<file path="config.mk">
export PLATFORM = asap7
export DESIGN_NAME = alu_8_bit_core_flat
export DESIGN_NICKNAME = d
export VERILOG_FILES = /design/src/rtl/alu_8_bit_core_if.sv /design/src/rtl/alu_8_bit_core.sv /design/src/flat_wrapper.sv
export SDC_FILE = /design/constraint.sdc
export NUM_CORES = 1
export LEC_CHECK = 0
export BUFFER_PORTS_ARGS = -buffer_cell BUFx3_ASAP7_75t_R
export CAP_MARGIN = 0
export CORE_MARGIN = 1.5
export CORE_UTILIZATION = 45
export CORNER = BC
export CTS_CLUSTER_DIAMETER = 25
export DETAILED_ROUTE_END_ITERATION = 8
export MAX_ROUTING_LAYER = M5
export PLACE_DENSITY = 0.71
export SLEW_MARGIN = 25
export SYNTH_ARGS = -nofsm -noshare
export SYNTH_HDL_FRONTEND = slang
export SYNTH_SLANG_ARGS = --single-unit
</file>
<file path="constraint.sdc">
# times in ps, capacitances in fF
create_clock -name CLK -period 290 [get_ports CLK]
set_input_delay 29 -clock CLK [delete_from_list [all_inputs] [get_ports CLK]]
set_output_delay 29 -clock CLK [all_outputs]
set_load 10 [all_outputs]
</file>
<file path="src/rtl/alu_8_bit_core_if.sv">
// Operation request / result bus for alu_8_bit_core.
// master: stimulus side (drives in_valid/opcode/operands, observes results)
// slave : ALU side (observes requests, drives busy/out_valid/alu_out/carry/illegal)
interface alu_8_bit_core_if #(
  parameter int unsigned DATA_WIDTH   = 8,
  parameter int unsigned OPCODE_WIDTH = 8
);
  logic                    in_valid;
  logic [OPCODE_WIDTH-1:0] opcode;
  logic [DATA_WIDTH-1:0]   operand_a;
  logic [DATA_WIDTH-1:0]   operand_b;
  logic                    busy;
  logic                    out_valid;
  logic [DATA_WIDTH-1:0]   alu_out;
  logic                    carry;
  logic                    illegal;

  modport master (
    output in_valid, opcode, operand_a, operand_b,
    input  busy, out_valid, alu_out, carry, illegal
  );

  modport slave (
    input  in_valid, opcode, operand_a, operand_b,
    output busy, out_valid, alu_out, carry, illegal
  );
endinterface

</file>
<file path="src/rtl/alu_8_bit_core.sv">
// Clocked 8-bit ALU: one operation per accepted in_valid, registered result
// with a one-cycle out_valid pulse. Opcode 10 (MUL) uses an iterative
// shift-add engine when the ALU_MUL_EN macro is defined; otherwise it is
// treated as an illegal opcode and busy is tied low.
// Ports:
//   CLK   - system clock, rising edge
//   RESET - synchronous reset, active-low
//   bus   - alu_8_bit_core_if.slave: in_valid/opcode/operand_a/operand_b in,
//           busy/out_valid/alu_out/carry/illegal out
module alu_8_bit_core #(
  parameter int unsigned DATA_WIDTH   = 8,
  parameter int unsigned OPCODE_WIDTH = 8
) (
  input  logic              CLK,
  input  logic              RESET,
  alu_8_bit_core_if.slave   bus
);

  localparam logic [OPCODE_WIDTH-1:0] OP_ADD = OPCODE_WIDTH'(0);
  localparam logic [OPCODE_WIDTH-1:0] OP_SUB = OPCODE_WIDTH'(1);
  localparam logic [OPCODE_WIDTH-1:0] OP_AND = OPCODE_WIDTH'(2);
  localparam logic [OPCODE_WIDTH-1:0] OP_OR  = OPCODE_WIDTH'(3);
  localparam logic [OPCODE_WIDTH-1:0] OP_XOR = OPCODE_WIDTH'(4);
  localparam logic [OPCODE_WIDTH-1:0] OP_NOT = OPCODE_WIDTH'(5);
  localparam logic [OPCODE_WIDTH-1:0] OP_SHL = OPCODE_WIDTH'(6);
  localparam logic [OPCODE_WIDTH-1:0] OP_SHR = OPCODE_WIDTH'(7);
  localparam logic [OPCODE_WIDTH-1:0] OP_INC = OPCODE_WIDTH'(8);
  localparam logic [OPCODE_WIDTH-1:0] OP_DEC = OPCODE_WIDTH'(9);
  localparam logic [OPCODE_WIDTH-1:0] OP_MUL = OPCODE_WIDTH'(10);

  logic                  out_valid_q;
  logic [DATA_WIDTH-1:0] alu_out_q;
  logic                  carry_q;
  logic                  illegal_q;

  // Single-cycle result for the opcode currently on the bus
  logic [DATA_WIDTH:0]   sum_c;
  logic [DATA_WIDTH-1:0] res_c;
  logic                  cry_c;
  logic                  ill_c;
`ifdef ALU_MUL_EN
  logic                  is_mul_c;
`endif

  always_comb begin
    sum_c = '0;
    res_c = '0;
    cry_c = 1'b0;
    ill_c = 1'b0;
`ifdef ALU_MUL_EN
    is_mul_c = 1'b0;
`endif
    case (bus.opcode)
      OP_ADD: begin
        sum_c = {1'b0, bus.operand_a} + {1'b0, bus.operand_b};
        res_c = sum_c[DATA_WIDTH-1:0];
        cry_c = sum_c[DATA_WIDTH];
      end
      OP_SUB: begin
        // bit W of the extended difference is the borrow
        sum_c = {1'b0, bus.operand_a} - {1'b0, bus.operand_b};
        res_c = sum_c[DATA_WIDTH-1:0];
        cry_c = sum_c[DATA_WIDTH];
      end
      OP_AND: res_c = bus.operand_a & bus.operand_b;
      OP_OR:  res_c = bus.operand_a | bus.operand_b;
      OP_XOR: res_c = bus.operand_a ^ bus.operand_b;
      OP_NOT: res_c = ~bus.operand_a;
      OP_SHL: begin
        res_c = {bus.operand_a[DATA_WIDTH-2:0], 1'b0};
        cry_c = bus.operand_a[DATA_WIDTH-1];
      end
      OP_SHR: begin
        res_c = {1'b0, bus.operand_a[DATA_WIDTH-1:1]};
        cry_c = bus.operand_a[0];
      end
      OP_INC: begin
        sum_c = {1'b0, bus.operand_a} + (DATA_WIDTH+1)'(1);
        res_c = sum_c[DATA_WIDTH-1:0];
        cry_c = sum_c[DATA_WIDTH];
      end
      OP_DEC: begin
        sum_c = {1'b0, bus.operand_a} - (DATA_WIDTH+1)'(1);
        res_c = sum_c[DATA_WIDTH-1:0];
        cry_c = sum_c[DATA_WIDTH];
      end
`ifdef ALU_MUL_EN
      OP_MUL: is_mul_c = 1'b1;
`else
      OP_MUL: ill_c = 1'b1;
`endif
      default: ill_c = 1'b1;
    endcase
  end

`ifdef ALU_MUL_EN
  localparam int unsigned CNT_W  = $clog2(DATA_WIDTH);
  localparam int unsigned PROD_W = 2 * DATA_WIDTH;

  typedef enum logic {S_IDLE, S_EXEC} state_e;

  state_e                state_q;
  logic                  busy_q;
  logic [CNT_W-1:0]      cnt_q;
  logic [PROD_W-1:0]     acc_q;
  logic [PROD_W-1:0]     mcand_q;
  logic [DATA_WIDTH-1:0] mplier_q;
  logic [PROD_W-1:0]     acc_d;

  // One shift-add step: add the shifted multiplicand when the current multiplier bit is set
  assign acc_d = mplier_q[0] ? (acc_q + mcand_q) : acc_q;

  // Control FSM, MUL engine and result registers
  always_ff @(posedge CLK) begin
    if (!RESET) begin
      state_q     <= S_IDLE;
      busy_q      <= 1'b0;
      cnt_q       <= '0;
      acc_q       <= '0;
      mcand_q     <= '0;
      mplier_q    <= '0;
      out_valid_q <= 1'b0;
      alu_out_q   <= '0;
      carry_q     <= 1'b0;
      illegal_q   <= 1'b0;
    end else begin
      out_valid_q <= 1'b0;
      case (state_q)
        S_IDLE: begin
          if (bus.in_valid) begin
            if (is_mul_c) begin
              // operands are latched here; the bus is not looked at again until done
              state_q  <= S_EXEC;
              busy_q   <= 1'b1;
              cnt_q    <= '0;
              acc_q    <= '0;
              mcand_q  <= PROD_W'(bus.operand_a);
              mplier_q <= bus.operand_b;
            end else begin
              out_valid_q <= 1'b1;
              alu_out_q   <= res_c;
              carry_q     <= cry_c;
              illegal_q   <= ill_c;
            end
          end
        end
        S_EXEC: begin
          acc_q    <= acc_d;
          mcand_q  <= mcand_q << 1;
          mplier_q <= mplier_q >> 1;
          cnt_q    <= cnt_q + CNT_W'(1);
          if (cnt_q == CNT_W'(DATA_WIDTH - 1)) begin
            state_q     <= S_IDLE;
            busy_q      <= 1'b0;
            cnt_q       <= '0;
            out_valid_q <= 1'b1;
            alu_out_q   <= acc_d[DATA_WIDTH-1:0];
            carry_q     <= |acc_d[PROD_W-1:DATA_WIDTH];
            illegal_q   <= 1'b0;
          end
        end
        default: state_q <= S_IDLE;
      endcase
    end
  end

  assign bus.busy = busy_q;
`else
  // Result registers; every accepted op completes in one cycle
  always_ff @(posedge CLK) begin
    if (!RESET) begin
      out_valid_q <= 1'b0;
      alu_out_q   <= '0;
      carry_q     <= 1'b0;
      illegal_q   <= 1'b0;
    end else begin
      out_valid_q <= bus.in_valid;
      if (bus.in_valid) begin
        alu_out_q <= res_c;
        carry_q   <= cry_c;
        illegal_q <= ill_c;
      end
    end
  end

  assign bus.busy = 1'b0;
`endif

  assign bus.out_valid = out_valid_q;
  assign bus.alu_out   = alu_out_q;
  assign bus.carry     = carry_q;
  assign bus.illegal   = illegal_q;

endmodule

</file>
<file path="src/flat_wrapper.sv">
// flat-port wrapper written by rule: the top's interface ports become plain ports
module alu_8_bit_core_flat 
#(
  parameter int unsigned DATA_WIDTH   = 8,
  parameter int unsigned OPCODE_WIDTH = 8
)
  (CLK, RESET, bus_in_valid, bus_opcode, bus_operand_a, bus_operand_b, bus_busy, bus_out_valid, bus_alu_out, bus_carry, bus_illegal);
  alu_8_bit_core_if #(.DATA_WIDTH(DATA_WIDTH), .OPCODE_WIDTH(OPCODE_WIDTH)) bus_i ();
  input  logic CLK;
  input  logic RESET;
  input wire logic [$bits(bus_i.in_valid)-1:0] bus_in_valid;
  input wire logic [$bits(bus_i.opcode)-1:0] bus_opcode;
  input wire logic [$bits(bus_i.operand_a)-1:0] bus_operand_a;
  input wire logic [$bits(bus_i.operand_b)-1:0] bus_operand_b;
  output wire logic [$bits(bus_i.busy)-1:0] bus_busy;
  output wire logic [$bits(bus_i.out_valid)-1:0] bus_out_valid;
  output wire logic [$bits(bus_i.alu_out)-1:0] bus_alu_out;
  output wire logic [$bits(bus_i.carry)-1:0] bus_carry;
  output wire logic [$bits(bus_i.illegal)-1:0] bus_illegal;
  assign bus_i.in_valid = bus_in_valid;
  assign bus_i.opcode = bus_opcode;
  assign bus_i.operand_a = bus_operand_a;
  assign bus_i.operand_b = bus_operand_b;
  assign bus_busy = bus_i.busy;
  assign bus_out_valid = bus_i.out_valid;
  assign bus_alu_out = bus_i.alu_out;
  assign bus_carry = bus_i.carry;
  assign bus_illegal = bus_i.illegal;
  alu_8_bit_core #(.DATA_WIDTH(DATA_WIDTH), .OPCODE_WIDTH(OPCODE_WIDTH)) u_core (.CLK(CLK), .RESET(RESET), .bus(bus_i));
endmodule
</file>
<file path="asap7_excerpts/config.mk">
# Some lines of asap7/config.mk
# The design's config.mk overrides what is set with ?=.
export DONT_USE_CELLS          = *x1p*_ASAP7* *xp*_ASAP7*
export DONT_USE_CELLS          += SDF* ICG*
export PLACE_DENSITY ?= 0.60
export MIN_ROUTING_LAYER       ?= M2
export MIN_CLK_ROUTING_LAYER   ?= M4
export MAX_ROUTING_LAYER       ?= M7
</file>
<file path="asap7_excerpts/tech.lef">
# Some lines of asap7/lef/asap7_tech_1x_201209.lef
LAYER M2
  TYPE ROUTING ;
  DIRECTION HORIZONTAL ;
  WIDTH 0.018 ;
  PITCH 0.045 0.036 ;
END M2
LAYER M3
  TYPE ROUTING ;
  DIRECTION VERTICAL ;
  PITCH 0.036 ;
  WIDTH 0.018 ;
END M3
LAYER M4
  TYPE ROUTING ;
  DIRECTION HORIZONTAL ;
  PITCH 0.048 ;
  WIDTH 0.024 ;
END M4
LAYER M5
  TYPE ROUTING ;
  DIRECTION VERTICAL ;
  PITCH 0.048 ;
  WIDTH 0.024 ;
END M5
LAYER M6
  TYPE ROUTING ;
  DIRECTION HORIZONTAL ;
  PITCH 0.064 ;
  WIDTH 0.032 ;
END M6
LAYER M7
  TYPE ROUTING ;
  DIRECTION VERTICAL ;
  PITCH 0.064 ;
  WIDTH 0.032 ;
  TYPE ROUTING ;
  DIRECTION VERTICAL ;
END M7
# Some lines of asap7/lef/asap7sc7p5t_28_R_1x_220121a.lef
SITE asap7sc7p5t
  CLASS CORE ;
  SIZE 0.054 BY 0.270 ;
END asap7sc7p5t
</file>
<file path="asap7_excerpts/setRC.tcl">
# Some lines of asap7/setRC.tcl
# kohm/um and fF/um, for estimates until the routed wires are extracted.
set_layer_rc -layer M2 -resistance 4.62311E-02 -capacitance 1.84542E-01
set_layer_rc -layer M3 -resistance 3.63251E-02 -capacitance 1.53955E-01
set_layer_rc -layer M4 -resistance 2.03083E-02 -capacitance 1.89434E-01
set_layer_rc -layer M5 -resistance 1.93005E-02 -capacitance 1.71593E-01
set_layer_rc -layer M6 -resistance 1.18619E-02 -capacitance 1.76146E-01
set_layer_rc -layer M7 -resistance 1.25311E-02 -capacitance 1.47030E-01
set_wire_rc -signal -resistance 3.23151E-02 -capacitance 1.73323E-01
set_wire_rc -clock -resistance 5.13971E-02 -capacitance 1.44549E-01
</file>
<file path="asap7_excerpts/cells.lib">
/* An excerpt, not the whole library; the values are those that the flow read. Cells: for some kinds
   of gate, the type with the most instances after synthesis (run 1). Some cells of the worst setup
   path after layout (run 1) are included. Some of that path's arcs have their delay table, in full.
   Of an arc's conditions, only those that set its delay on the path are kept. All files have the
   units and conditions of the first. Other cells, attributes and tables are omitted. */
/* asap7/lib/NLDM/asap7sc7p5t_AO_RVT_FF_nldm_211120.lib.gz */
library (asap7sc7p5t_AO_RVT_FF_nldm_211120) {
  delay_model : table_lookup;
  capacitive_load_unit (1,ff);
  leakage_power_unit : "1pW";
  time_unit : "1ps";
  voltage_unit : "1V";
  nom_temperature : 0;
  nom_voltage : 0.77;
  operating_conditions (PVT_0P77V_0C) {
    process : 1;
    temperature : 0;
    voltage : 0.77;
  }
  lu_table_template (delay_template_7x7_x1) {
    variable_1 : input_net_transition;
    variable_2 : total_output_net_capacitance;
  }
  cell (AO21x1_ASAP7_75t_R) {
    area : 0.08748;
    leakage_power () {
      value : 82.0151;
    }
    pin (Y) {
      direction : output;
      function : "(A1 * A2) + (B)";
      timing () {
        related_pin : "A1";
        timing_sense : positive_unate;
        timing_type : combinational;
        cell_fall (delay_template_7x7_x1) {
          index_1 ("5, 10, 20, 40, 80, 160, 320");
          index_2 ("0.72, 1.44, 2.88, 5.76, 11.52, 23.04, 46.08");
          values ( \
            "14.2571, 16.4411, 20.2241, 27.1479, 40.5492, 67.1766, 120.356", \
            "15.7496, 17.9323, 21.7202, 28.649, 42.0583, 68.6894, 121.87", \
            "18.6259, 20.8265, 24.6215, 31.5558, 44.9752, 71.6158, 124.8", \
            "22.8343, 25.0844, 28.9883, 36.0342, 49.4996, 76.1285, 129.303", \
            "28.8652, 31.261, 35.103, 42.2648, 55.7363, 82.5066, 135.692", \
            "37.7409, 40.306, 44.4185, 51.5643, 65.0574, 91.8543, 145.171", \
            "51.3679, 54.197, 58.655, 65.942, 79.5256, 106.239, 159.547" \
          );
        }
      }
    }
    pin (A1) {
      direction : input;
      capacitance : 0.620008;
    }
    pin (A2) {
      direction : input;
      capacitance : 0.634173;
    }
    pin (B) {
      direction : input;
      capacitance : 0.634463;
    }
  }
}
/* asap7/lib/NLDM/asap7sc7p5t_INVBUF_RVT_FF_nldm_220122.lib.gz */
library (asap7sc7p5t_INVBUF_RVT_FF_nldm_211120) {
  cell (INVx1_ASAP7_75t_R) {
    area : 0.04374;
    leakage_power () {
      value : 32.6162;
    }
    pin (Y) {
      direction : output;
      function : "!A";
    }
    pin (A) {
      direction : input;
      capacitance : 0.683716;
    }
  }
}
/* asap7/lib/NLDM/asap7sc7p5t_SIMPLE_RVT_FF_nldm_211120.lib.gz */
library (asap7sc7p5t_SIMPLE_RVT_FF_nldm_250407) {
  lu_table_template (delay_template_7x7) {
    variable_1 : input_net_transition;
    variable_2 : total_output_net_capacitance;
  }
  cell (AND2x2_ASAP7_75t_R) {
    area : 0.08748;
    cell_leakage_power : 91.3895;
    leakage_power () {
      value : 91.3895;
    }
    pin (Y) {
      direction : output;
      function : "(A * B)";
    }
    pin (A) {
      direction : input;
      capacitance : 0.565527;
    }
    pin (B) {
      direction : input;
      capacitance : 0.577011;
    }
  }
  cell (XNOR2x2_ASAP7_75t_R) {
    area : 0.16038;
    cell_leakage_power : 154.365;
    leakage_power () {
      value : 154.365;
    }
    pin (Y) {
      direction : output;
      function : "(A * B) + (!A * !B)";
    }
    pin (A) {
      direction : input;
      capacitance : 1.08224;
    }
    pin (B) {
      direction : input;
      capacitance : 1.01434;
    }
  }
  cell (XOR2x2_ASAP7_75t_R) {
    area : 0.16038;
    pin (Y) {
      direction : output;
      function : "(A * !B) + (!A * B)";
      timing () {
        related_pin : "B";
        timing_sense : positive_unate;
        timing_type : combinational;
        when : "!A";
        cell_fall (delay_template_7x7) {
          index_1 ("5, 10, 20, 40, 80, 160, 320");
          index_2 ("1.44, 2.88, 5.76, 11.52, 23.04, 46.08, 92.16");
          values ( \
            "18.7684, 21.3454, 25.5791, 32.9361, 46.6419, 73.5055, 127.005", \
            "19.9638, 22.5394, 26.7768, 34.1398, 47.8468, 74.709, 128.215", \
            "22.293, 24.8665, 29.104, 36.4621, 50.1821, 77.0281, 130.538", \
            "26.215, 28.8467, 33.1533, 40.5727, 54.3173, 81.2004, 134.706", \
            "32.0822, 34.8474, 39.2838, 46.8419, 60.6801, 87.5854, 141.105", \
            "40.8643, 43.8479, 48.5042, 56.2633, 70.2208, 97.1453, 150.751", \
            "54.2014, 57.4921, 62.5937, 70.7328, 84.9856, 111.965, 165.488" \
          );
        }
      }
    }
    pin (A) {
      direction : input;
      capacitance : 0.995826;
    }
    pin (B) {
      direction : input;
      capacitance : 1.08174;
    }
  }
}
</file>
Use of the excerpt's cells after synthesis (run 1) --
Instances and area:
- INVx1 | count 38, total area 1.662 um2
- AO21x1 | count 26, total area 2.274 um2
- AND2x2 | count 19, total area 1.662 um2
- XNOR2x2 | count 16, total area 2.566 um2
- XOR2x2 | count 7, total area 1.123 um2
- types not in the excerpt (35) | count 179, total area 21.680 um2
- all cells | count 285, total area 30.968 um2

Worst setup path after layout (run 1), arc by arc --
With extracted wires. A load is pins plus wire; the timer also models wire resistance, so a delay can differ from the table's value at that load.
Launch: path kind input-to-reg, arrival at the input port 29.0 ps
Arc by arc:
- BUFx3 | arc A -> Y, transitions fall -> fall, wire delay to the input 0.1 ps, input transition 0.2 ps, output load 10.45 fF, cell delay 18.1 ps, output arrival 47.1 ps
- AND2x2 | arc A -> Y, transitions fall -> fall, wire delay to the input 1.8 ps, input transition 22.7 ps, output load 2.88 fF, cell delay 22.7 ps, output arrival 71.6 ps
- FAx1 | arc CI -> CON, transitions fall -> rise, wire delay to the input 0.2 ps, input transition 11.1 ps, output load 0.76 fF, cell delay 15.5 ps, output arrival 87.3 ps
- INVx1 | arc A -> Y, transitions rise -> fall, wire delay to the input 0.0 ps, input transition 27.6 ps, output load 2.88 fF, cell delay 15.9 ps, output arrival 103.2 ps
- FAx1 | arc CI -> CON, transitions fall -> rise, wire delay to the input 0.2 ps, input transition 20.4 ps, output load 1.92 fF, cell delay 24.5 ps, output arrival 128.0 ps
- INVx1 | arc A -> Y, transitions rise -> fall, wire delay to the input 0.1 ps, input transition 39.4 ps, output load 1.96 fF, cell delay 14.9 ps, output arrival 143.0 ps
- AO21x1 | arc B -> Y, transitions fall -> fall, wire delay to the input 0.1 ps, input transition 19.1 ps, output load 1.44 fF, cell delay 20.2 ps, output arrival 163.2 ps
- AO21x1 | arc A1 -> Y, transitions fall -> fall, wire delay to the input 0.1 ps, input transition 11.0 ps, output load 1.12 fF, cell delay 17.2 ps, output arrival 180.5 ps
- XOR2x2 | arc B -> Y, transitions fall -> fall, wire delay to the input 0.1 ps, input transition 9.1 ps, output load 0.60 fF, cell delay 18.2 ps, output arrival 198.9 ps
- AO32x1 | arc A3 -> Y, transitions fall -> fall, wire delay to the input 0.0 ps, input transition 6.4 ps, output load 0.74 fF, cell delay 22.2 ps, output arrival 221.1 ps
- OA21x2 | arc A2 -> Y, transitions fall -> fall, wire delay to the input 0.1 ps, input transition 8.9 ps, output load 0.74 fF, cell delay 16.8 ps, output arrival 238.0 ps
- AO21x1 | arc B -> Y, transitions fall -> fall, wire delay to the input 0.1 ps, input transition 6.3 ps, output load 0.69 fF, cell delay 15.2 ps, output arrival 253.2 ps
End of the path: data arrival time 253.2 ps, data required time 316.3 ps, slack 63.1 ps

==> key figures, run 1 <==
Synth
  – Synthesis Warnings: 1
  – Average size of a mapped cell: 0.1087 um2
  – Synth top area share: 0.1036
  – Async SR Flop Fraction: 0
  – Commonest cells in the synthesized netlist: INVx1, AO21x1, AND2x2
  – Distinct cells, synth: 40
  – FF+latch count, synth: 11
  – Mapped Cells: 285
  – Post-synth net total: 315
  – Most used standard cell by instance count after synthesis: INVx1
  – Synthesized cell area: 30.97 um2
  – Sequential area share after synthesis: 0.1036
  – Main synth FF type: DFFHQNx1
  – Area leader, netlist: DFFHQNx1
  – Largest cells by area after synthesis: DFFHQNx1, XNOR2x2, AO21x1, MAJx2, AO221x1

Hold path
  – Worst hold path class: in2reg
  – Cells on Worst Hold Path: 2

Worst setup path
  – Worst reg2reg path depth: 4
  – Most common cell on crit path: AO21x1
  – CP max stage delay: 25 ps
  – CP Cell Sequence: BUFx3 > AND2x2 > FAx1 > INVx1 > FAx1 > INVx1 > AO21x1 > AO21x1 > XOR2x2 > AO32x1 > OA21x2 > AO21x1
  – Maximum fanout along the worst path: 13
  – Critical path endpoint category: flop
  – Critical path's slowest cell: FAx1
  – Critical path class: in2reg
  – Startpoint types: input port
  – Crit path DAT: 253 ps
  – Worst EP required: 316 ps

Route
  – # DRC: 0
  – Initial DRT Pass Iterations: 3
  – DRT Wirelength: 730 um
  – Routed len/inst: 2.017 um
  – DRT iter0 DRCs: 71
  – Post-route ant nets: 0
  – Via count: 2662
  – Vias per cell: 7.354

Finish
  – Share of post-route cells with drive strength above 1: 0.4570
  – Area delta synth->final: 9.463%
  – Final std cells w/o fill: 362
  – ANT cells: 0
  – Final #Nets: 333

Die
  – Die X: 11.30 um
  – Starting Density: 0.4627
  – Top Ports: 39
  – Core Rows: 30
  – Die area: 127.6 um2
  – CORE AREA: 66.92 um2
  – Die H: 11.30 um

Timing
  – Final Max Slew Viols: 0
  – Top achievable clock speed: 4407 MHz
  – Setup violations, final: 0
  – Layout Skew: 0 ps
  – Slew @ Worst Pin: 56.50 ps
  – RSZ-0062 raised after global routing: no
  – Crit share post-route: 0.7824
  – Final Hold Fails: 0
  – Setup TNS Final: 0 ps
  – Slew headroom: 0.8235
  – Clock period minus worst slack: 226.9 ps

Power and ir drop
  – Static leakage: 23.55 nW
  – Psw: 0.09313 mW
  – Logic pwr share: 0.602
  – Clock power frac: 0.149
  – Worst vdd ir: 1.791 mV
  – Power per cell area: 7215 nW/um2
  – Int Pwr: 0.1514 mW
  – Switch share: 0.3808
  – Seq pwr share: 0.249

Clocking
  – Clock Tree Root: BUFx2
  – CTS max path bufs: 2
  – TritonCTS clock tree: done
  – Clock-pin slew on the worst setup and hold paths: 14 ps
  – CTS buffer count: 3
  – Htree depth: 1
  – Clk sinks: 11
  – Worst skew pair latency: 29 ps
  – # Post-CTS Setup Buffers: 0
  – Post-CTS sizing: 0
  – Hold Buf Count CTS: 0

Placement
  – Final HPWL DP: 569.5 um
  – GPL Wtd Cong: 0.5817
  – Port Buffer Count: 37
  – Number of placed instances, taps included: 358

Global routing
  – Via count of the first global-routing pass: 2430
  – Total track usage: 0.09032
  – Remaining Overflow, GRT: 0
  – Largest net degree at the start of global routing: 18
  – First-pass GRT wire length: 1150 um

Flow run
  – Max cap viols: 0

Outcome
  – Status: completed
-- critical path, delay by kind of cell --
kind	cells	cell delay, ps
xor gates and xnor gates	1	18
AOI/OAI and AO/OA	5	92
adders and majority gates	2	40
buffers and inverters	3	49
and+or+nand+nor	1	23
-- layout by cell type, fill, tap and decap left out --
master / n
OA22x2: 2
AND2x4: 2
OR4x1: 7
XOR2x2: 7
AO21x1: 26
AO22x1: 1
DFFHQNx1: 11
AO31x2: 1
AND2x2: 19
NOR2x1: 5
OR2x2: 5
OR3x1: 9
AO33x2: 2
INVx3: 1
AND5x1: 2
XNOR2x2: 16
AO32x1: 10
AO221x1: 12
AND4x1: 6
AND3x1: 13
NOR2x2: 2
OAI21x1: 1
BUFx3: 38
INVx1: 38
AOI21x1: 1
NAND2x1: 14
MAJx2: 14
TIELOx1: 1
NOR3x1: 1
OR5x1: 3
FAx1: 3
INVx2: 1
OA21x2: 13
BUFx2: 4
OA211x2: 10
AO22x2: 1
-- routing by layer --
| layer | routed length [um] | up-vias | GRT usage | share of wire |
|---|---|---|---|---|
| M1 | - | 1038 | - | - |
| M6 | 0 | 0 | - | 0 |
| M2 | 286 | 1429 | 0.1622 | 0.39 |
| M4 | 83 | 20 | 0.02023 | 0.11 |
| M5 | 26 | 0 | 0.01992 | 0.036 |
| M7 | 0 | - | - | 0 |
| M3 | 333 | 175 | 0.1340 | 0.46 |
-- flip-flops by register name, indices dropped and copies added (netlist names) --
register,cells
u_core.bus.out_valid,1
u_core.bus.alu_out,8
u_core.bus.carry,1
u_core.bus.illegal,1
-- area by class of cell --
class | instances | area (um2)
tap | 60 | 1.750
multi-input combinational | 208 | 23.49
clock buffer | 4 | 0.2916
timing repair buffer | 38 | 3.324
tie | 1 | 0.04374
fill | 397 | 33.02
sequential | 11 | 3.208
inverter | 40 | 1.793
-- worst paths after layout --
| check | startpoint | slack, ps | endpoint |
|---|---|---|---|
| max | bus_operand_a[0] | 63 | u_core.bus.alu_out[5] |
| min | RESET | 18 | u_core.bus.out_valid |
| max reg2reg | u_core.bus.alu_out[7] | 192 | u_core.bus.alu_out[7] |
| min reg2reg | u_core.bus.alu_out[1] | 52 | u_core.bus.alu_out[1] |
-- cells by family (layout without fill, tap and decap cells) --
kind of cell               after synthesis  in the layout  synth area share
and+or+nand+nor                         88             88            0.2693
AOI/OAI and AO/OA                       80             80            0.2910
buffers and inverters                   65             82            0.1365
xor gates and xnor gates                23             23            0.1191
adders and majority gates               17             17           0.07910
DFF                                     11             11            0.1036
other                                    1              1          0.001412
-- through the flow --
| step | util | hold WS, ps | setup slack (ps) | area, um2 | power [mW] |
|---|---|---|---|---|---|
| floorplan | - | 43.92 | 44.41 | 30.97 | 0.1892 |
| global placement | 0.5022 | 51.07 | 30.29 | 33.61 | 0.2086 |
| detailed placement | 0.5022 | 51.12 | 28.71 | 33.61 | 0.2092 |
| CTS | 0.5065 | 17.78 | 65.28 | 33.90 | 0.2449 |
| global route | 0.5065 | 18.44 | 57.10 | 33.90 | 0.2528 |
| finish | 0.5065 | 18.49 | 63.09 | 33.90 | 0.2446 |
-- power by group through the flow --
stage / clock [mW] / sequential (mW) / combinational, mW
3_5_place_dp: 0 / 0.0628 / 0.146
2_1_floorplan: 0 / 0.0627 / 0.126
3_3_place_gp: 0 / 0.0627 / 0.146
5_1_grt: 0.0395 / 0.0610 / 0.152
4_1_cts: 0.0372 / 0.0610 / 0.147
6_report: 0.0364 / 0.0610 / 0.147
(Power assumes the default switching activity.)
==> run 2, diff against run 1 <==
==> constraint.sdc (replaced) <==
# times in ps, capacitances in fF
create_clock -name CLK -period 235 [get_ports CLK]
set_input_delay 23.5 -clock CLK [delete_from_list [all_inputs] [get_ports CLK]]
set_output_delay 23.5 -clock CLK [all_outputs]
set_load 10 [all_outputs]
==> run 2 against run 1 <==
Net effect:
- core utilization grew 2.7 points
- global-route usage hardly changed
- count of clock-buffer cells in the layout is the same
- cell count is 5.0% higher
- register-to-register slack worse by 55 ps
- final area increased by 5.3%
- critical path depth did not move
- clock power rose by 24%
- sequential cell count did not move
- first-iteration DRC count rose by 11%
- setup slack lost 36 ps
- sequential share of layout area decreased by 0.48 points
==> key figures, run 2 (same netlist as run 1, synthesis figures left out) <==
Clocking
  – Htree depth: 1
  – Clock-pin slew on the worst setup and hold paths: 14 ps
  – Hold Buf Count CTS: 0
  – Worst skew pair latency: 29 ps
  – Clk sinks: 11
  – CTS max path bufs: 2
  – Clock Tree Root: BUFx2
  – CTS buffer count: 3
  – Post-CTS sizing: 0
  – # Post-CTS Setup Buffers: 0
  – TritonCTS clock tree: done

Route
  – # DRC: 0
  – Vias per cell: 7.266
  – DRT iter0 DRCs: 79
  – Routed len/inst: 1.939 um
  – Post-route ant nets: 0
  – Via count: 2761
  – Initial DRT Pass Iterations: 4
  – DRT Wirelength: 737 um

Finish
  – Share of post-route cells with drive strength above 1: 0.4875
  – Post-Route Utilization: 0.5336
  – Final #Nets: 351
  – ANT cells: 0
  – Fillers: 398
  – Post-route cell area: 35.71 um2
  – Area delta synth->final: 15.30%
  – Max FFs per register: 8
  – Commonest cells after routing, fill and taps aside: BUFx3, INVx1, AO21x1
  – Commonest non-fill, non-tap cell in the layout: BUFx3

Timing
  – Slew headroom: 0.8189
  – Setup violations, final: 0
  – Final Hold Fails: 0
  – Layout Skew: 0 ps
  – Top achievable clock speed: 4812 MHz
  – Worst hold margin: 14.01 ps
  – Slew @ Worst Pin: 57.96 ps
  – Clock period minus worst slack: 207.8 ps
  – RSZ-0062 raised after global routing: no
  – Crit share post-route: 0.8842
  – Final worst slack: 27.20 ps
  – Final Max Slew Viols: 0

Die
  – CORE AREA: 66.92 um2
  – Die area: 127.6 um2
  – Top Ports: 39
  – Starting Density: 0.4627
  – Die H: 11.30 um
  – Core Rows: 30
  – Die X: 11.30 um

Outcome
  – Status: completed

Global routing
  – Via count of the first global-routing pass: 2487
  – Largest net degree at the start of global routing: 21
  – Remaining Overflow, GRT: 0
  – First-pass GRT wire length: 1166 um
  – Total track usage: 0.09025

Power and ir drop
  – Total power draw: 0.3105 mW
  – Static leakage: 25.34 nW
  – Power per cell area: 8697 nW/um2
  – Worst vdd ir: 2.309 mV

Worst setup path
  – Critical path class: in2reg
  – Worst EP required: 261 ps
  – Crit path DAT: 234 ps
  – Critical path endpoint category: flop
  – Startpoint types: input port
  – Maximum fanout along the worst path: 4

Hold path
  – Worst hold path class: in2reg

Placement
  – Final HPWL DP: 598.7 um
  – Port Buffer Count: 37
  – Placed Area: 35.41 um2
  – GPL Wtd Cong: 0.5934
  – Pre-CTS setup slack: -6.910 ps

Flow run
  – Max cap viols: 0
==> run 2: cell count changes in the layout (fill, tap and decap cells not counted) <==
cell | previous run | this run
AND2x2 | 19 | 18
BUFx3 | 38 | 53
AND2x4 | 2 | 3
BUFx6f | 0 | 3
==> run 2: path summary, 6_finish.rpt <==
check | endpoint | from | slack (ps) | cells after the start
setup / recovery | u_core.bus.alu_out[7] | bus_operand_b[0] | 27 | 12
hold / removal | u_core.bus.out_valid | RESET | 14 | 2
setup reg to reg | u_core.bus.alu_out[7] | u_core.bus.alu_out[7] | 137 | 4
hold reg to reg | u_core.bus.alu_out[6] | u_core.bus.alu_out[6] | 52 | 2
==> run 2: power by group <==
part / internal, mW / switching (mW) / total (mW)
clock: 0.0226 / 0.0227 / 0.0453
sequential: 0.0742 / 0.00101 / 0.0753
combinational: 0.0968 / 0.0932 / 0.190
total: 0.194 / 0.117 / 0.311
==> run 2: worst max-delay path, stage by stage <==
cell and delay (ps):
BUFx3 13, AND2x4 16, FAx1 15, INVx1 16
FAx1 24, INVx1 15, AO21x1 20, AO221x1 22
NAND2x1 11, XNOR2x2 25, AO21x1 14, AO22x2 18
==> run 2: stage by stage <==
stage          std cells  setup TNS [ps]
5_1_grt              380               0
4_1_cts              380               0
3_5_place_dp         376          -13.41
6_report             380               0
3_3_place_gp         376          -9.467
2_1_floorplan        285               0
==> run 2: final cells by class <==
cell class	count	area, um2	area share
tie cells	1	0.04374	0.001225
multi-input cells	208	23.55	0.6595
clock buffers	4	0.2916	0.008167
flip-flops and latches	11	3.208	0.08983
well taps	60	1.750	0.04900
repair buffers	56	5.074	0.1421
inverters	40	1.793	0.05022
==> run 2: routing by layer <==
layer | GRT usage | up-vias | wire length [um] | part of all wire
M7 | - | - | 0 | 0
M3 | 0.1397 | 202 | 346 | 0.47
M1 | - | 1074 | - | -
M2 | 0.1688 | 1459 | 290 | 0.39
M4 | 0.008671 | 26 | 77 | 0.10
M5 | 0.01627 | 0 | 22 | 0.030
M6 | - | 0 | 0 | 0
==> run 3, diff against run 2 <==
--- a/config.mk
+++ b/config.mk
@@ -7,6 +7,7 @@
 export LEC_CHECK = 0
 export BUFFER_PORTS_ARGS = -buffer_cell BUFx3_ASAP7_75t_R
 export CAP_MARGIN = 0
+export CORE_ASPECT_RATIO = 1.75
 export CORE_MARGIN = 1.5
 export CORE_UTILIZATION = 45
 export CORNER = BC
==> run 3 against run 2 <==
Net effect:
- clock skew unchanged
- maximum frequency up 4.5%
- sequential power about the same
- critical path depth unchanged
- via count down 3.0%
- routed wire length up 3.0%
- core utilization up 1.1 points
- largest cell class unchanged
==> key figures, run 3 (same netlist as run 1, synthesis figures left out) <==
Outcome
  – Status: completed

Die
  – Die area: 129.5 um2
  – Die X: 9.270 um
  – Die H: 13.97 um
  – Top Ports: 39
  – Starting Density: 0.4617
  – Core Rows: 40
  – CORE AREA: 67.07 um2

Timing
  – Clock period minus worst slack: 198.9 ps
  – Setup violations, final: 0
  – RSZ-0062 raised after global routing: no
  – Slew @ Worst Pin: 52.70 ps
  – Top achievable clock speed: 5027 MHz
  – Final Hold Fails: 0
  – Crit share post-route: 0.8465
  – Slew headroom: 0.8353
  – Layout Skew: 0 ps
  – Worst hold margin: 8.100 ps
  – Final Max Slew Viols: 0

Route
  – WL M2: 254 um
  – Post-route ant nets: 0
  – DRT iter0 DRCs: 105
  – # DRC: 0
  – Routed wl M3: 433 um
  – Vias per cell: 6.648
  – Routed len/inst: 1.883 um
  – Routed wire length on M4: 43 um
  – DRT Wirelength: 759 um
  – Via count: 2679
  – Initial DRT Pass Iterations: 4

Clocking
  – Htree depth: 1
  – TritonCTS clock tree: done
  – CTS buffer count: 3
  – # Post-CTS Setup Buffers: 0
  – Hold Buf Count CTS: 0
  – CTS max path bufs: 2
  – Clock Tree Root: BUFx4
  – Clk sinks: 11
  – Clock-pin slew on the worst setup and hold paths: 11 ps
  – Worst skew pair latency: 35 ps
  – Post-CTS sizing: 0

Finish
  – Commonest non-fill, non-tap cell in the layout: BUFx3
  – Max FFs per register: 8
  – Commonest cells after routing, fill and taps aside: BUFx3, INVx1, AO21x1
  – Fillers: 404
  – ANT cells: 0
  – Register Area: 3.208 um2
  – Post-route cell area: 36.52 um2
  – Final #Nets: 354
  – Share of post-route cells with drive strength above 1: 0.4923
  – Area delta synth->final: 17.94%
  – Footprint of the multi-input gates: 23.55 um2

Hold path
  – Worst hold path class: in2reg

Worst setup path
  – Maximum fanout along the worst path: 4
  – Critical R2R Launch: u_core.bus.alu_out[7]
  – Reg2reg setup slack: 138 ps
  – Crit path DAT: 232 ps
  – Critical path class: in2reg
  – Worst flop-to-flop path endpoint: u_core.bus.alu_out[7]
  – Setup crit end: u_core.bus.alu_out[5]
  – Worst reg2reg path depth: 4
  – Critical path endpoint category: flop
  – Worst EP required: 268 ps
  – CP Launch Point: bus_operand_a[0]
  – Startpoint types: input port

Global routing
  – Via count of the first global-routing pass: 2566
  – First-pass GRT wire length: 1198 um
  – Total track usage: 0.09087
  – Remaining Overflow, GRT: 0
  – Largest net degree at the start of global routing: 22

Placement
  – Placed Area: 36.14 um2
  – Final HPWL DP: 649.8 um
  – GPL Wtd Cong: 0.5369
  – Port Buffer Count: 37

Power and ir drop
  – Total power draw: 0.3266 mW
  – Power per cell area: 8941 nW/um2
  – Static leakage: 25.41 nW
  – Worst vdd ir: 1.800 mV

Flow run
  – Max cap viols: 0
-- run 3: cell count changes in the layout (fill, tap and decap cells not counted), sizes merged --
cell / change
BUF: +3
-- run 3: power by group --
group	internal (mW)	total (mW)	switching, mW	leakage, nW
clock	0.0358	0.0589	0.0231	0.272
sequential	0.0745	0.0755	0.00105	1.78
combinational	0.0982	0.192	0.0939	23.4
total	0.208	0.327	0.118	25.4
-- run 3: worst min-delay path by stage --
stage,start,end,cells past startpoint
after floorplan,RESET,u_core.bus.alu_out[7],2
after global placement,RESET,u_core.bus.out_valid,2
after detailed placement,RESET,u_core.bus.out_valid,2
after CTS,RESET,u_core.bus.out_valid,2
after global routing,RESET,u_core.bus.out_valid,2
final,RESET,u_core.bus.out_valid,2
-- run 3: final cells by class --
class | count | share of cell area
clock buffer | 4 | 0.01038
inverter | 40 | 0.04910
multi-input combinational | 208 | 0.6447
sequential | 11 | 0.08782
tap | 80 | 0.06387
tie | 1 | 0.001198
timing repair buffer | 59 | 0.1429
-- run 3: worst max-delay path, stage by stage --
cell and delay, ps:
BUFx3 13, AND2x4 15, FAx1 15, INVx1 17
FAx1 23, INVx1 14, AO21x1 21, AO21x1 17
XOR2x2 18, AO32x1 23, OA21x2 17, AO21x1 16
-- run 3: through the flow --
stage	util	worst slack (ps)	setup TNS (ps)	cells
after global routing	0.5446	29.54	0	403
final	0.5446	36.07	0	403
after global placement	0.5389	-3.271	-5.944	399
after detailed placement	0.5389	-5.790	-9.782	399
after floorplan	-	0.4442	0	285
after CTS	0.5446	37.00	0	403
-- run 3: routing by layer --
layer | part of all wire | track usage
M3 | 0.57 | 0.1734
M5 | 0.037 | 0.01818
M2 | 0.33 | 0.1287
M6 | 0 | -
M4 | 0.057 | 0.009355
M7 | 0 | -
